## config.mk

```make
export PLATFORM = asap7
export DESIGN_NAME = lvds_tx
export DESIGN_NICKNAME = d
export VERILOG_FILES = /design/src/rtl/lvds_tx_pkg.sv /design/src/rtl/lvds_tx_iq_frame_shifter.sv /design/src/rtl/lvds_tx.sv
export SDC_FILE = /design/constraint.sdc
export NUM_CORES = 1
export LEC_CHECK = 0
export ABC_AREA = 1
export BUFFER_PORTS_ARGS = -buffer_cell BUFx2_ASAP7_75t_R
export CAP_MARGIN = 20
export CORE_MARGIN = 0.75
export CORE_UTILIZATION = 57
export CORNER = BC
export CTS_CLUSTER_SIZE = 16
export DETAILED_ROUTE_END_ITERATION = 8
export PLACE_DENSITY_LB_ADDON = 0.1
export REMOVE_ABC_BUFFERS = 1
export SETUP_SLACK_MARGIN = 40.0
export SYNTH_ARGS = -nofsm -noshare
export SYNTH_HDL_FRONTEND = slang
export SYNTH_SLANG_ARGS = --single-unit
```

## constraint.sdc

```tcl
# times in ps, capacitances in fF
create_clock -name i_ddr_clk -period 280 [get_ports i_ddr_clk]
set_input_delay 42 -clock i_ddr_clk [delete_from_list [all_inputs] [get_ports i_ddr_clk]]
set_output_delay 42 -clock i_ddr_clk [all_outputs]
set_load 3 [all_outputs]
```

## src/rtl/lvds_tx_pkg.sv

```systemverilog
// Shared constants, state encoding and word framing for the LVDS transmit path.
// Framing forces sync pairs and clears control bits; I and Q payload bits pass through.
package lvds_tx_pkg;

  localparam int IQ_W          = 32;
  localparam int SYMS_PER_WORD = 16;
  localparam int PHASE_W       = $clog2(SYMS_PER_WORD);

  localparam logic [1:0] SYNC_I = 2'b10;
  localparam logic [1:0] SYNC_Q = 2'b01;

  localparam int SYNC_I_MSB = 31;
  localparam int CTRL_I_BIT = 16;
  localparam int SYNC_Q_MSB = 15;
  localparam int CTRL_Q_BIT = 0;

  localparam logic [PHASE_W-1:0] PULL_PHASE = PHASE_W'(SYMS_PER_WORD - 2);
  localparam logic [PHASE_W-1:0] LAST_PHASE = PHASE_W'(SYMS_PER_WORD - 1);

  typedef enum logic [1:0] {
    ST_IDLE = 2'd0,
    ST_LOAD = 2'd1,
    ST_TX   = 2'd2
  } tx_state_e;

  function automatic logic [IQ_W-1:0] frame_word(input logic [IQ_W-1:0] w);
    logic [IQ_W-1:0] f;
    f                  = w;
    f[SYNC_I_MSB -: 2] = SYNC_I;
    f[CTRL_I_BIT]      = 1'b0;
    f[SYNC_Q_MSB -: 2] = SYNC_Q;
    f[CTRL_Q_BIT]      = 1'b0;
    return f;
  endfunction

endpackage

```

## src/rtl/lvds_tx_iq_frame_shifter.sv

```systemverilog
// Holds the framed word being serialised, MSB pair first, plus the symbol phase counter.
// Clear has priority over load, load over shift.
module iq_frame_shifter
  import lvds_tx_pkg::*;
(
  input  logic               i_ddr_clk,
  input  logic               i_rst_b,
  input  logic               i_load,
  input  logic               i_shift,
  input  logic               i_clear,
  input  logic [IQ_W-1:0]    i_data,
  output logic [1:0]         o_sym,
  output logic [PHASE_W-1:0] o_phase
);

  logic [IQ_W-1:0]    r_shift;
  logic [PHASE_W-1:0] r_phase;

  always_ff @(posedge i_ddr_clk or negedge i_rst_b) begin
    if (!i_rst_b) begin
      r_shift <= '0;
      r_phase <= '0;
    end else if (i_clear) begin
      r_shift <= '0;
      r_phase <= '0;
    end else if (i_load) begin
      r_shift <= frame_word(i_data);
      r_phase <= '0;
    end else if (i_shift) begin
      r_shift <= {r_shift[IQ_W-3:0], 2'b00};
      r_phase <= r_phase + PHASE_W'(1);
    end
  end

  // The output pair comes straight from the register, so it is glitch-free for the DDR cell.
  assign o_sym   = r_shift[IQ_W-1 -: 2];
  assign o_phase = r_phase;

endmodule

```

## src/rtl/lvds_tx.sv

```systemverilog
// LVDS transmit control: FIFO handshake and IDLE/LOAD/TX sequencing around the frame shifter.
// The next word is pulled at phase 14 so it can be loaded at phase 15 without a gap.
module lvds_tx
  import lvds_tx_pkg::*;
(
  input  logic            i_ddr_clk,
  input  logic            i_rst_b,
  input  logic            i_tx_en,
  input  logic            i_fifo_empty,
  input  logic [IQ_W-1:0] i_fifo_data,
  output logic            o_fifo_pull,
  output logic [1:0]      o_ddr_data,
  output logic            o_busy,
  output logic            o_underrun,
  output logic [1:0]      o_debug_state
);

  tx_state_e          r_state;
  logic               r_pending;
  logic               r_underrun;
  logic [PHASE_W-1:0] w_phase;
  logic               w_can_pull;
  logic               w_at_pull;
  logic               w_at_last;
  logic               w_load;
  logic               w_clear;
  logic               w_shift;
  logic               w_bad_state;

  // Gating with i_rst_b keeps the strobe low throughout reset, not just after the first edge.
  assign w_can_pull  = i_rst_b && i_tx_en && !i_fifo_empty;
  assign w_at_pull   = (r_state == ST_TX) && (w_phase == PULL_PHASE);
  assign w_at_last   = (r_state == ST_TX) && (w_phase == LAST_PHASE);
  assign w_bad_state = (r_state != ST_IDLE) && (r_state != ST_LOAD) && (r_state != ST_TX);

  assign o_fifo_pull = w_can_pull && ((r_state == ST_IDLE) || w_at_pull);

  assign w_load  = (r_state == ST_LOAD) || (w_at_last && r_pending);
  assign w_clear = (w_at_last && !r_pending) || w_bad_state;
  assign w_shift = (r_state == ST_TX);

  always_ff @(posedge i_ddr_clk or negedge i_rst_b) begin
    if (!i_rst_b) begin
      r_state    <= ST_IDLE;
      r_pending  <= 1'b0;
      r_underrun <= 1'b0;
    end else begin
      r_underrun <= 1'b0;
      case (r_state)
        ST_IDLE: begin
          r_pending <= 1'b0;
          if (o_fifo_pull) r_state <= ST_LOAD;
        end
        ST_LOAD: r_state <= ST_TX;
        ST_TX: begin
          if (w_at_pull) begin
            r_pending  <= o_fifo_pull;
            // Enabled but starved at the pull slot: the word in flight is the last one.
            r_underrun <= i_tx_en && i_fifo_empty;
          end
          if (w_at_last) begin
            r_pending <= 1'b0;
            if (!r_pending) r_state <= ST_IDLE;
          end
        end
        default: begin
          r_state   <= ST_IDLE;
          r_pending <= 1'b0;
        end
      endcase
    end
  end

  iq_frame_shifter u_shifter (
    .i_ddr_clk (i_ddr_clk),
    .i_rst_b   (i_rst_b),
    .i_load    (w_load),
    .i_shift   (w_shift),
    .i_clear   (w_clear),
    .i_data    (i_fifo_data),
    .o_sym     (o_ddr_data),
    .o_phase   (w_phase)
  );

  assign o_busy        = (r_state == ST_LOAD) || (r_state == ST_TX);
  assign o_underrun    = r_underrun;
  assign o_debug_state = r_state;

endmodule

```

### Word level (Yosys, flattened, before mapping)

Cells that the tools add are included.

* add/subtract/negate cells: 1
* eq/ne operators: 10
* mux-type cells: 15
* bitwise logic cells: 1
* reductions and logical operators: 21

Operators by type and width (count)
* $mux W32: 3
* $mux W4: 3
* $logic_and A1 B1 Y1: 10
* $eq A4 B4 Y1 const B: 2
* $ne A2 B2 Y1 const B: 4
* $mux W2: 3
* $pmux W2 S3: 1
* $add A4 B1 Y4 const B: 1
* $logic_or A1 B1 Y1: 4
* $mux W1: 4
* $ne A3 B3 Y1 const B: 1
* $reduce_and A3 Y1: 1
* $reduce_bool A3 Y1: 1
* $eq A2 B1 Y1 const B: 1
* $eq A2 B2 Y1 const B: 1
* $logic_not A1 Y1: 2
* $logic_not A2 Y1: 1
* $ne A2 B1 Y1 const B: 1
* $pmux W1 S2: 1
* $reduce_and A2 Y1: 1
* $reduce_bool A2 Y1: 1
* $not A1 Y1: 1

* bits in registers: 40
* input port bits: 36
* output and inout port bits: 7
* logic and storage cells: 53

### Logic depth before layout (Yosys ltp)

Gate-level depths: netlist (run 1).

* depth after elaboration: 7
* depth in mapped cells: 8
* depth with buffers taken out: 6

### By module

From an unflattened synthesis (run 1), not the netlist that was laid out.

* cell total of the unflattened synthesis: 284
* area total of the unflattened synthesis: 38.229 um^2

By module, submodules not included
* iq_frame_shifter: instances 1, cells each 243, area an instance 33.417 um^2, seq. area each 13.268 um^2
* lvds_tx: instances 1, cells each 41, area an instance 4.811 um^2, seq. area each 1.516 um^2

### Worst setup path before layout (run 1)

No wires, ideal clock.

* path type: register to register
* start: reg u_shifter.r_phase[1], in the netlist u_shifter.o_phase[1]
* end: reg u_shifter.r_shift[10]
* setup time: 15.1 ps
* arrival time: 168.9 ps
* data required time: 264.9 ps
* setup slack: 96.0 ps
* cell stages (with the launch flop): 8
* path buffers: 1
* period minus slack after synthesis: 184.0 ps
* path through: DFFASRHQNx1 NOR2x2 NAND2x2 NOR2x1 AOI21x1 BUFx12f NAND2x2 OAI21x1

* longest elaborated chain between the ends: 6
* elaborated cells between the ends (all ways): 9
* classes of those cells: eq/ne (1); mux (2); reduce/logical (6)

RTL lines
* start: declaration: line lvds_tx_iq_frame_shifter.sv:17 `logic [PHASE_W-1:0] r_phase;`
* start signal: assignment: line lvds_tx_iq_frame_shifter.sv:31 `r_phase <= r_phase + PHASE_W'(1);`
* $eq A4 B4 Y1 *: line lvds_tx.sv:33 `assign w_at_last = (r_state == ST_TX) && (w_phase == LAST_PHASE);`
* $logic_and A1 B1 Y1 *: line lvds_tx.sv:33
* $logic_and A1 B1 Y1: line lvds_tx.sv:38 `assign w_load = (r_state == ST_LOAD) || (w_at_last && r_pending);`
* $logic_or A1 B1 Y1: line lvds_tx.sv:38
* $mux W32: line lvds_tx_iq_frame_shifter.sv:26 `end else if (i_load) begin`
* $mux W32: line lvds_tx_iq_frame_shifter.sv:23 `end else if (i_clear) begin`
* end signal: assignment: line lvds_tx_iq_frame_shifter.sv:27 `r_shift <= frame_word(i_data);`
* end signal: assignment: line lvds_tx_iq_frame_shifter.sv:30 `r_shift <= {r_shift[IQ_W-3:0], 2'b00};`
* end: declaration: line lvds_tx_iq_frame_shifter.sv:16 `logic [IQ_W-1:0] r_shift;`

Every way passes the cells marked *; elsewhere a longest branch is shown, timed or not.
A chain may end at the register's enable or synchronous reset.

### Final worst setup path (run 1)

* start: reg r_state[1], in the netlist o_debug_state[1]
* end: out o_fifo_pull

* longest elaborated chain between the ends: 4
* elaborated cells between the ends (all ways): 5
* classes of those cells: eq/ne (1); reduce/logical (4)

RTL lines
* start: declaration: line lvds_tx.sv:18 `tx_state_e r_state;`
* start signal: assignment: line lvds_tx.sv:44 `r_state <= ST_IDLE;`
* start signal: assignment: line lvds_tx.sv:52 `if (o_fifo_pull) r_state <= ST_LOAD;`
* start signal: assignment: line lvds_tx.sv:54 `ST_LOAD: r_state <= ST_TX;`
* $eq A2 B2 Y1: line lvds_tx.sv:32 `assign w_at_pull = (r_state == ST_TX) && (w_phase == PULL_PHASE);`
* $logic_and A1 B1 Y1: line lvds_tx.sv:32
* $logic_or A1 B1 Y1 *: line lvds_tx.sv:36 `assign o_fifo_pull = w_can_pull && ((r_state == ST_IDLE) || w_at_pull);`
* $logic_and A1 B1 Y1 *: line lvds_tx.sv:36
* end: declaration: line lvds_tx.sv:11 `output logic o_fifo_pull,`

Marked as above.

==> results of run 1 <==
## report_power, final
group / switching, W / internal (W)
sequential: 0.0000397 / 0.000270
clock: 0.0000675 / 0.0000642
combinational: 0.000333 / 0.000205
total: 0.000440 / 0.000539
## what timing repair did
action,CTS,global route
resized for setup,2,1
setup buffers,2,1
pin swaps,0,0
setup endpoints to repair,1,1
## cells by family (layout without fill, tap and decap cells)
family / after synthesis / count (layout) / share of synthesized area
AO/OA/AOI/OAI: 40 / 40 / 0.133
XOR/XNOR: 1 / 1 / 0.00444
flip-flops: 39 / 39 / 0.409
AND/OR/NAND/NOR: 116 / 116 / 0.322
buffers and inverters: 82 / 119 / 0.130
other: 1 / 39 / 0.00121
## area by class of cell
type,instances,share of cell area
clock buffer,7,0.0183
tie,39,0.0404
inverter,67,0.0718
multi-input combinational,157,0.396
sequential,39,0.350
tap,58,0.0400
timing repair buffer,45,0.0835
## state kept, by name, indices dropped and copies added (netlist names)
name	flops
o_underrun	1
u_shifter.o_phase	4
u_shifter.r_shift	31
o_debug_state	2
r_pending	1
## placed cells by master (no fill, tap or decap)
master,netlist,final
INVx3,1,1
INVx1,65,64
BUFx3,0,7
AO21x1,1,1
BUFx6f,3,2
AO22x1,2,2
AO32x1,3,3
INVx2,0,1
XOR2x2,1,1
OAI22x1,3,3
BUFx12,0,1
BUFx2,10,41
NAND3x1,1,1
NAND2x2,22,22
AOI21x1,4,4
NOR2x1,30,30
BUFx8,0,1
AND3x4,0,1
OR4x1,1,1
DFFASRHQNx1,39,39
AND2x4,1,1
INVx5,1,1
NAND2x1,54,54
OAI21x1,26,26
TIEHIx1,1,39
AND4x1,1,1
NOR2x2,1,1
AOI211x1,1,1
AND3x1,2,1
AND2x2,3,3
## stage by stage
| stage | util | std cells | instance area, µm² | hold slack, ps | power [W] |
|---|---|---|---|---|---|
| floorplan | - | 302 | 36.1 | 25.1 | 0.000828 |
| global placement | 0.661 | 402 | 41.1 | 39.3 | 0.000842 |
| detailed placement | 0.661 | 402 | 41.1 | 39.5 | 0.000845 |
| CTS | 0.677 | 411 | 42.1 | 10.6 | 0.000980 |
| global route | 0.680 | 412 | 42.3 | 9.34 | 0.00102 |
| finish | 0.680 | 412 | 42.3 | 11.8 | 0.000979 |
## critical path, cell delays in order (launching register included)
cell and delay (ps):
DFFASRHQNx1 57, INVx5 11, NAND2x2 11, INVx2 10, AND3x4 21, NAND2x1 10
AOI21x1 10, BUFx2 18
## path summary, 6_finish.rpt
kind                                                   from                                 to  slack [ps]  depth (start not counted)
min in group asynchronous                           i_rst_b       o_debug_state[0]$_DFFE_PN0P_          23                          2
max reg2reg                u_shifter.o_phase[0]$_DFFE_PN0P_  u_shifter.r_shift[27]$_DFFE_PN0P_          65                          7
min                                          i_fifo_data[1]   u_shifter.r_shift[1]$_DFFE_PN0P_          12                          2
max in group asynchronous                           i_rst_b  u_shifter.r_shift[21]$_DFFE_PN0P_         233                          2
max                            o_debug_state[1]$_DFFE_PN0P_                        o_fifo_pull          48                          7
min reg2reg                u_shifter.o_phase[3]$_DFFE_PN0P_   u_shifter.o_phase[3]$_DFFE_PN0P_          40                          1
## layer usage
metal  up-vias  wire (µm)  track usage
M6           0          0            0
M4          24         37       0.0208
M1         922          -            -
M2        1174        199        0.180
M3          88        248        0.163
M7           -          0            0
M5           0         18       0.0271
==> flow_metrics.tcl, run 1 <==
set metrics [dict create \
    finalCritPeriodShare 0.827 \
    final-setup-viol-count 0 \
    grt_max_degree 44 \
    ys_top_cells_by_area "DFFASRHQNx1 41%, NAND2x1 13%, NAND2x2 8.9%" \
    power_density_nw_per_um2 23200 \
    clk_latency_ps 39 \
    status "finished, final reports clean" \
    post-synth-top-count-cell "INVx1" \
    drtAntennaViolNets 0 \
    htree_levels 2 \
    post_drt_wl_per_cell_um 1.22 \
    ys.warnings.count 1 \
    crit_type "reg -> out" \
    cap_violations 0 \
    cts_hold_repair.buffers 0 \
    fp.dieArea_um2 89.6 \
    tns_ps 0 \
    synth_seq_cells 39 \
    peakVddDrop_mv 5.56 \
    rows 29 \
    multiInputGateArea_um2 16.7 \
    drt_iter0_drc 13 \
    overflow 0 \
    cts_buffers 5 \
    ys_seq_area_frac 0.409 \
    die_x_um 9.46 \
    drc_errors 0 \
    synth.distinct_cells 26 \
    required_ps 238 \
    nNetsFinal 390 \
    synthArstFlopShare 1.00 \
    drt_first_pass_iters 2 \
    routed_wl_um 504 \
    fin_skew_ps 3.40 \
    place_worst_setup_slack_ps 63.6 \
    syn_to_final_growth_pct 16.9 \
    n_antenna_cell 0 \
    io_pins 43 \
    core_um2 62.2 \
    synth_area_um2 36.2 \
    startpoint_type "flip-flop" \
    layout_min_cycle_time_ps 232 \
    slew_viol_final 0 \
    max-slew-margin-rel 0.723 \
    synthTopCellsByCount "65 x INVx1, 54 x NAND2x1, 39 x DFFASRHQNx1" \
    nFillCells 369 \
    worst_pin_slew_ps 88.8 \
    via_count 2208 \
    avgViaCountPerCell 5.36 \
    synth_top_area_frac 0.409 \
    cts.sinks 39 \
    worstPathMaxFanout 4 \
    max_freq_mhz 4320 \
    regArea_um2 14.8 \
    syn_inst 279 \
    cts_tree "done" \
    drive_above_1_share 0.237 \
    grt_setup_unrepaired "no" \
    clk_pin_slew_ps 27 \
    synth_top_cell_by_area "DFFASRHQNx1" \
    dieHeight_um 9.46 \
    synth_ff_type "DFFASRHQNx1" \
    track_usage 0.0798 \
    start_util 0.582 \
    avgSynthCellArea_um2 0.130 \
    hold_viol_final 0 \
    worstSetupEndpointType "primary output" \
    hold_path_class "in -> reg" \
    gp_congestion 0.549 \
    p_leak_nw 21.5 \
    clk_path_buf_depth 2 \
    portBuffers 36 \
    arrival_ps 190 \
    grt_pass1_vias 2251 \
    setup_slack_ps 48.5 \
    root_buffer "BUFx2" \
    grt_pass1_wl_um 922 \
    dp_hpwl_um 353 \
]
No activity file was read; power rests on OpenSTA's default activity.
==> inputs of run 2 (changes only) <==
clock period = 220 ps   (was 280 ps; I/O delays follow)
==> flow_metrics.tcl, run 2 (synthesized netlist as in run 1, its figures left out) <==
set metrics [dict create \
    status "finished, final reports clean" \
    core_um2 62.2 \
    peakVddDrop_mv 7.61 \
    grt_setup_unrepaired "yes" \
    routed_wl_um 664 \
    ff2ff_path_depth 10 \
    tns_ps 0 \
    crit_type "reg -> out" \
    reg2reg_setup_slack_ps 16 \
    overflow 0 \
    mostFrequentLayoutCells "61 x INVx1, 50 x NAND2x2, 42 x BUFx2" \
    arrival_ps 173 \
    syn_to_final_growth_pct 35.2 \
    nNetsFinal 417 \
    whs_ps 3.62 \
    n_antenna_cell 0 \
    hold_depth 2 \
    root_buffer "BUFx2" \
    cpMostUsedCell "NAND2x2" \
    p_leak_nw 30.1 \
    worstPathMaxFanout 2 \
    final-setup-viol-count 0 \
    hold_viol_final 0 \
    m2_usage 0.206 \
    top_register "u_shifter.r_shift" \
    clk_latency_ps 39 \
    timing.rr.end "u_shifter.r_shift[21]$_DFFE_PN0P_" \
    max-slew-margin-rel 0.679 \
    swShare 0.444 \
    crit_slowest_cell "DFFASRHQNx1" \
    p_comb_frac 0.615 \
    path_cells "INVx5 > NAND2x2 > INVx2 > AND3x4 > NAND2x2 > AOI21x1 > BUFx3" \
    grt_busiest_layer "M3" \
    grt_pass1_wl_um 1100 \
    clk_path_buf_depth 2 \
    rows 29 \
    worstHoldStart "i_fifo_data[2]" \
    post_drt_wl_per_cell_um 1.51 \
    use_m3 0.216 \
    cap_violations 0 \
    layout_min_cycle_time_ps 206 \
    die_x_um 9.46 \
    drtAntennaViolNets 0 \
    worstReg2RegStart "o_debug_state[0]$_DFFE_PN0P_" \
    largest_register_ffs 31 \
    gp_congestion 0.554 \
    p_switching_w 0.000639 \
    drt_first_pass_iters 2 \
    finalPower_w 0.00144 \
    cts_tree "done" \
    dp_hpwl_um 384 \
    power.internal_w 0.000798 \
    power_density_nw_per_um2 29400 \
    worstSetupEndpointType "primary output" \
    fin_skew_ps 3.65 \
    portBuffers 36 \
    place_worst_setup_slack_ps 24.1 \
    fp.dieArea_um2 89.6 \
    dieHeight_um 9.46 \
    min_to "u_shifter.r_shift[2]$_DFFE_PN0P_" \
    grt_pass1_vias 2398 \
    start_util 0.582 \
    worst_pin_slew_ps 103 \
    max_freq_mhz 4850 \
    grt_max_degree 40 \
    cts_buffers 5 \
    grtUsagem4 0.0250 \
    slowest_delay_ps 56 \
    finalCritPeriodShare 0.937 \
    track_usage 0.0985 \
    cts.sinks 39 \
    drive_above_1_share 0.408 \
    htree_levels 2 \
    drt_iter0_drc 41 \
    slew_viol_final 0 \
    startpoint_type "flip-flop" \
    layout_commonest_cell "INVx1" \
    via_count 2505 \
    hold_path_class "in -> reg" \
    setup_slack_ps 13.8 \
    p_seq_frac 0.271 \
    p_clk_frac 0.114 \
    io_pins 43 \
    required_ps 187 \
    clk_pin_slew_ps 26 \
    avgViaCountPerCell 5.69 \
    drc_errors 0 \
]
## run 2: per-layer routing
layer	wire length, µm	up-vias
M3	360	156
M5	21	0
M6	0	0
M2	217	1345
M4	64	27
M1	-	977
M7	0	-
## run 2: power groups by stage
stage | sequential, W | combinational (W) | clock, W
2_1_floorplan | 0.000404 | 0.000650 | 0
3_3_place_gp | 0.000396 | 0.000700 | 0
3_5_place_dp | 0.000398 | 0.000705 | 0
4_1_cts | 0.000389 | 0.000839 | 0.000164
5_1_grt | 0.000394 | 0.000917 | 0.000174
6_report | 0.000390 | 0.000883 | 0.000164
## run 2: area by class of cell
type	count	area (µm²)
Multi-Input combinational cell	157	19.2
Tie cell	39	1.71
Clock buffer	8	0.787
Inverter	67	3.09
Sequential cell	39	14.8
Tap cell	58	1.69
Timing Repair Buffer	72	7.64
Fill cell	300	13.3
## run 2: critical path: cells and delay by family, from the launching register on
family                 cells  cell delay, ps
AOI/OAI and AO/OA          1               8
DFF                        1              56
buffers and inverters      3              33
and+or+nand+nor            3              36
## run 2: worst max path at each step
stage,from,slack (ps),to,depth (start not counted)
after floorplan,u_shifter.o_phase[0]$_DFFE_PN0P_,-77,u_shifter.r_shift[14]$_DFFE_PN0P_,5
after global placement,o_debug_state[0]$_DFFE_PN0P_,26,o_fifo_pull,6
after detailed placement,o_debug_state[0]$_DFFE_PN0P_,24,o_fifo_pull,6
after CTS,o_debug_state[1]$_DFFE_PN0P_,14,o_fifo_pull,7
after global routing,o_debug_state[1]$_DFFE_PN0P_,7,o_fifo_pull,7
final,o_debug_state[1]$_DFFE_PN0P_,14,o_fifo_pull,7
## run 2: what timing repair did
action | in CTS | in global routing
endpoints found under the setup margin | 29 | 30
setup buffers | 14 | 3
pin swaps | 11 | 11
cloned | 7 | 1
endpoints found under the hold margin | 0 | 2
resized for setup | 66 | 14
hold buffers | 0 | 2
## run 2: metrics by stage
step | std cells | area [µm²] | utilization
after floorplan | 302 | 36.1 | -
after global placement | 405 | 41.5 | 0.668
after detailed placement | 405 | 41.5 | 0.668
after CTS | 434 | 47.5 | 0.764
after global routing | 440 | 48.9 | 0.787
final | 440 | 48.9 | 0.787
==> inputs of run 3 (changes only) <==
BUFFER_PORTS_ARGS = not set   (was -buffer_cell BUFx2_ASAP7_75t_R)
DONT_BUFFER_PORTS = 1   (was not set)
clock period = 255 ps   (was 220 ps; I/O delays follow)
==> flow_metrics.tcl, run 3 (synthesized netlist as in run 1, its figures left out) <==
set metrics [dict create \
    p_comb_frac 0.556 \
    cp_num_buf_inv 2 \
    nNetsFinal 363 \
    drive_above_1_share 0.180 \
    hold_viol_final 0 \
    top_register "u_shifter.r_shift" \
    power.internal_w 0.000585 \
    portBuffers 0 \
    p_clk_frac 0.131 \
    reg2reg_setup_slack_ps 54 \
    dieHeight_um 9.46 \
    rows 29 \
    power_density_nw_per_um2 26400 \
    grt_setup_unrepaired "yes" \
    p_leak_nw 20.6 \
    layout_commonest_cell "INVx1" \
    cp-endpoint "o_fifo_pull" \
    cts_buffers 5 \
    drc_errors 0 \
    swShare 0.454 \
    crit_slowest_cell "DFFASRHQNx1" \
    nFillCells 375 \
    grt_max_degree 40 \
    path_cells "INVx5 > NAND2x2 > INVx2 > AND3x4 > NAND2x1 > AOI21x1" \
    overflow 0 \
    final_area_um2 40.5 \
    routed_wl_um 521 \
    io_pins 43 \
    p_seq_frac 0.313 \
    place_area_um2 38.6 \
    clk_latency_ps 39 \
    worstSetupEndpointType "primary output" \
    dp_hpwl_um 352 \
    crit_type "reg -> out" \
    routed-wl-m4_um 39 \
    required_ps 217 \
    arrival_ps 173 \
    wl_m2_um 203 \
    status "finished, final reports clean" \
    layout_min_cycle_time_ps 211 \
    post-place-cells 366 \
    die_x_um 9.46 \
    grt_pass1_wl_um 885 \
    n_antenna_cell 0 \
    wl_m3_um 261 \
    largest_register_ffs 31 \
    max_freq_mhz 4740 \
    final_cells 386 \
    crit_path_start "o_debug_state[1]$_DFFE_PN0P_" \
    start_util 0.582 \
    worst_pin_slew_ps 131 \
    mostFrequentLayoutCells "63 x INVx1, 54 x NAND2x1, 39 x DFFASRHQNx1, 39 x TIEHIx1, 30 x NOR2x1" \
    cp.depth 6 \
    fin_skew_ps 3.36 \
    startpoint_type "flip-flop" \
    finalCritPeriodShare 0.828 \
    core_um2 62.2 \
    fp.dieArea_um2 89.6 \
    root_buffer "BUFx2" \
    post_drt_wl_per_cell_um 1.35 \
    finish.utilization 0.651 \
    worstReg2RegStart "o_debug_state[0]$_DFFE_PN0P_" \
    htree_levels 2 \
    grt_pass1_vias 2109 \
    cap_violations 0 \
    cts.sinks 39 \
    gp_congestion 0.534 \
    p_switching_w 0.000485 \
    clk_path_buf_depth 2 \
    slew_viol_final 0 \
    ff2ff_path_depth 8 \
    timing.rr.end "u_shifter.r_shift[31]$_DFFE_PN0P_" \
    cp_top_family "flip-flops" \
    drt_iter0_drc 26 \
    track_usage 0.0771 \
    final-setup-viol-count 0 \
    syn_to_final_growth_pct 12.0 \
    peakVddDrop_mv 6.80 \
    hold_path_class "in -> reg" \
    drtAntennaViolNets 0 \
    worstHoldStart "i_fifo_empty" \
    cts_tree "done" \
    drt_first_pass_iters 3 \
    avgViaCountPerCell 5.62 \
    slowest_delay_ps 56 \
    worstPathMaxFanout 3 \
    clk_pin_slew_ps 25 \
    max-slew-margin-rel 0.591 \
    via_count 2170 \
]
## run 3: area by class of cell
type,count,area [µm²],area share
inverter,67,3.05,0.0753
tap,58,1.69,0.0418
clock buffer,8,0.787,0.0194
sequential,39,14.8,0.365
tie,39,1.71,0.0421
multi-input combinational,157,16.7,0.413
timing repair buffer,18,1.74,0.0429
## run 3: worst reg2reg max path, stage by stage, from the launching register on
cell         delay, ps
DFFASRHQNx1         52
BUFx3               23
INVx3               11
NAND2x2             10
AND2x4              15
AOI21x1             10
BUFx6f              33
INVx1               23
OAI22x1             11
## run 3: power by group through the flow
stage	logic [W]	registers, W	clock network [W]
floorplan	0.000561	0.000349	0
global placement	0.000561	0.000347	0
detailed placement	0.000564	0.000348	0
CTS	0.000595	0.000336	0.000142
global route	0.000626	0.000339	0.000148
finish	0.000595	0.000335	0.000141
## run 3: metrics by stage
step           hold WS [ps]  setup slack, ps  total power (W)  TNS (ps)
2_1_floorplan          21.3            -42.0         0.000910     -1131
5_1_grt                5.77             38.4          0.00111         0
4_1_cts                6.27             41.9          0.00107         0
6_report               7.77             43.9          0.00107         0
3_3_place_gp           22.0             43.5         0.000907         0
3_5_place_dp           22.1             44.2         0.000912         0
## run 3: repair_timing
action / 4_1_cts / 5_1_grt
endpoints found under the hold margin: 42 / 0
setup endpoints to repair: 1 / 9
hold buffers: 5 / 0
pin swaps: 1 / 0
setup buffers: 4 / 3
resized for setup: 3 / 1
## run 3: how the worst min path moves through the flow
stage / endpoint / slack (ps) / cells after the start
after global routing: o_underrun$_DFF_PN0_ / 6 / 2
final: o_underrun$_DFF_PN0_ / 8 / 2
after detailed placement: o_underrun$_DFF_PN0_ / 22 / 0
after floorplan: o_debug_state[0]$_DFFE_PN0P_ / 21 / 0
after global placement: o_debug_state[0]$_DFFE_PN0P_ / 22 / 0
after CTS: o_underrun$_DFF_PN0_ / 6 / 2
## run 3: metal layers
layer,share of wire,GRT usage
M2,0.39,0.169
M3,0.50,0.159
M4,0.075,0.0241
M5,0.035,0.0247
M6,0,0
M7,0,0
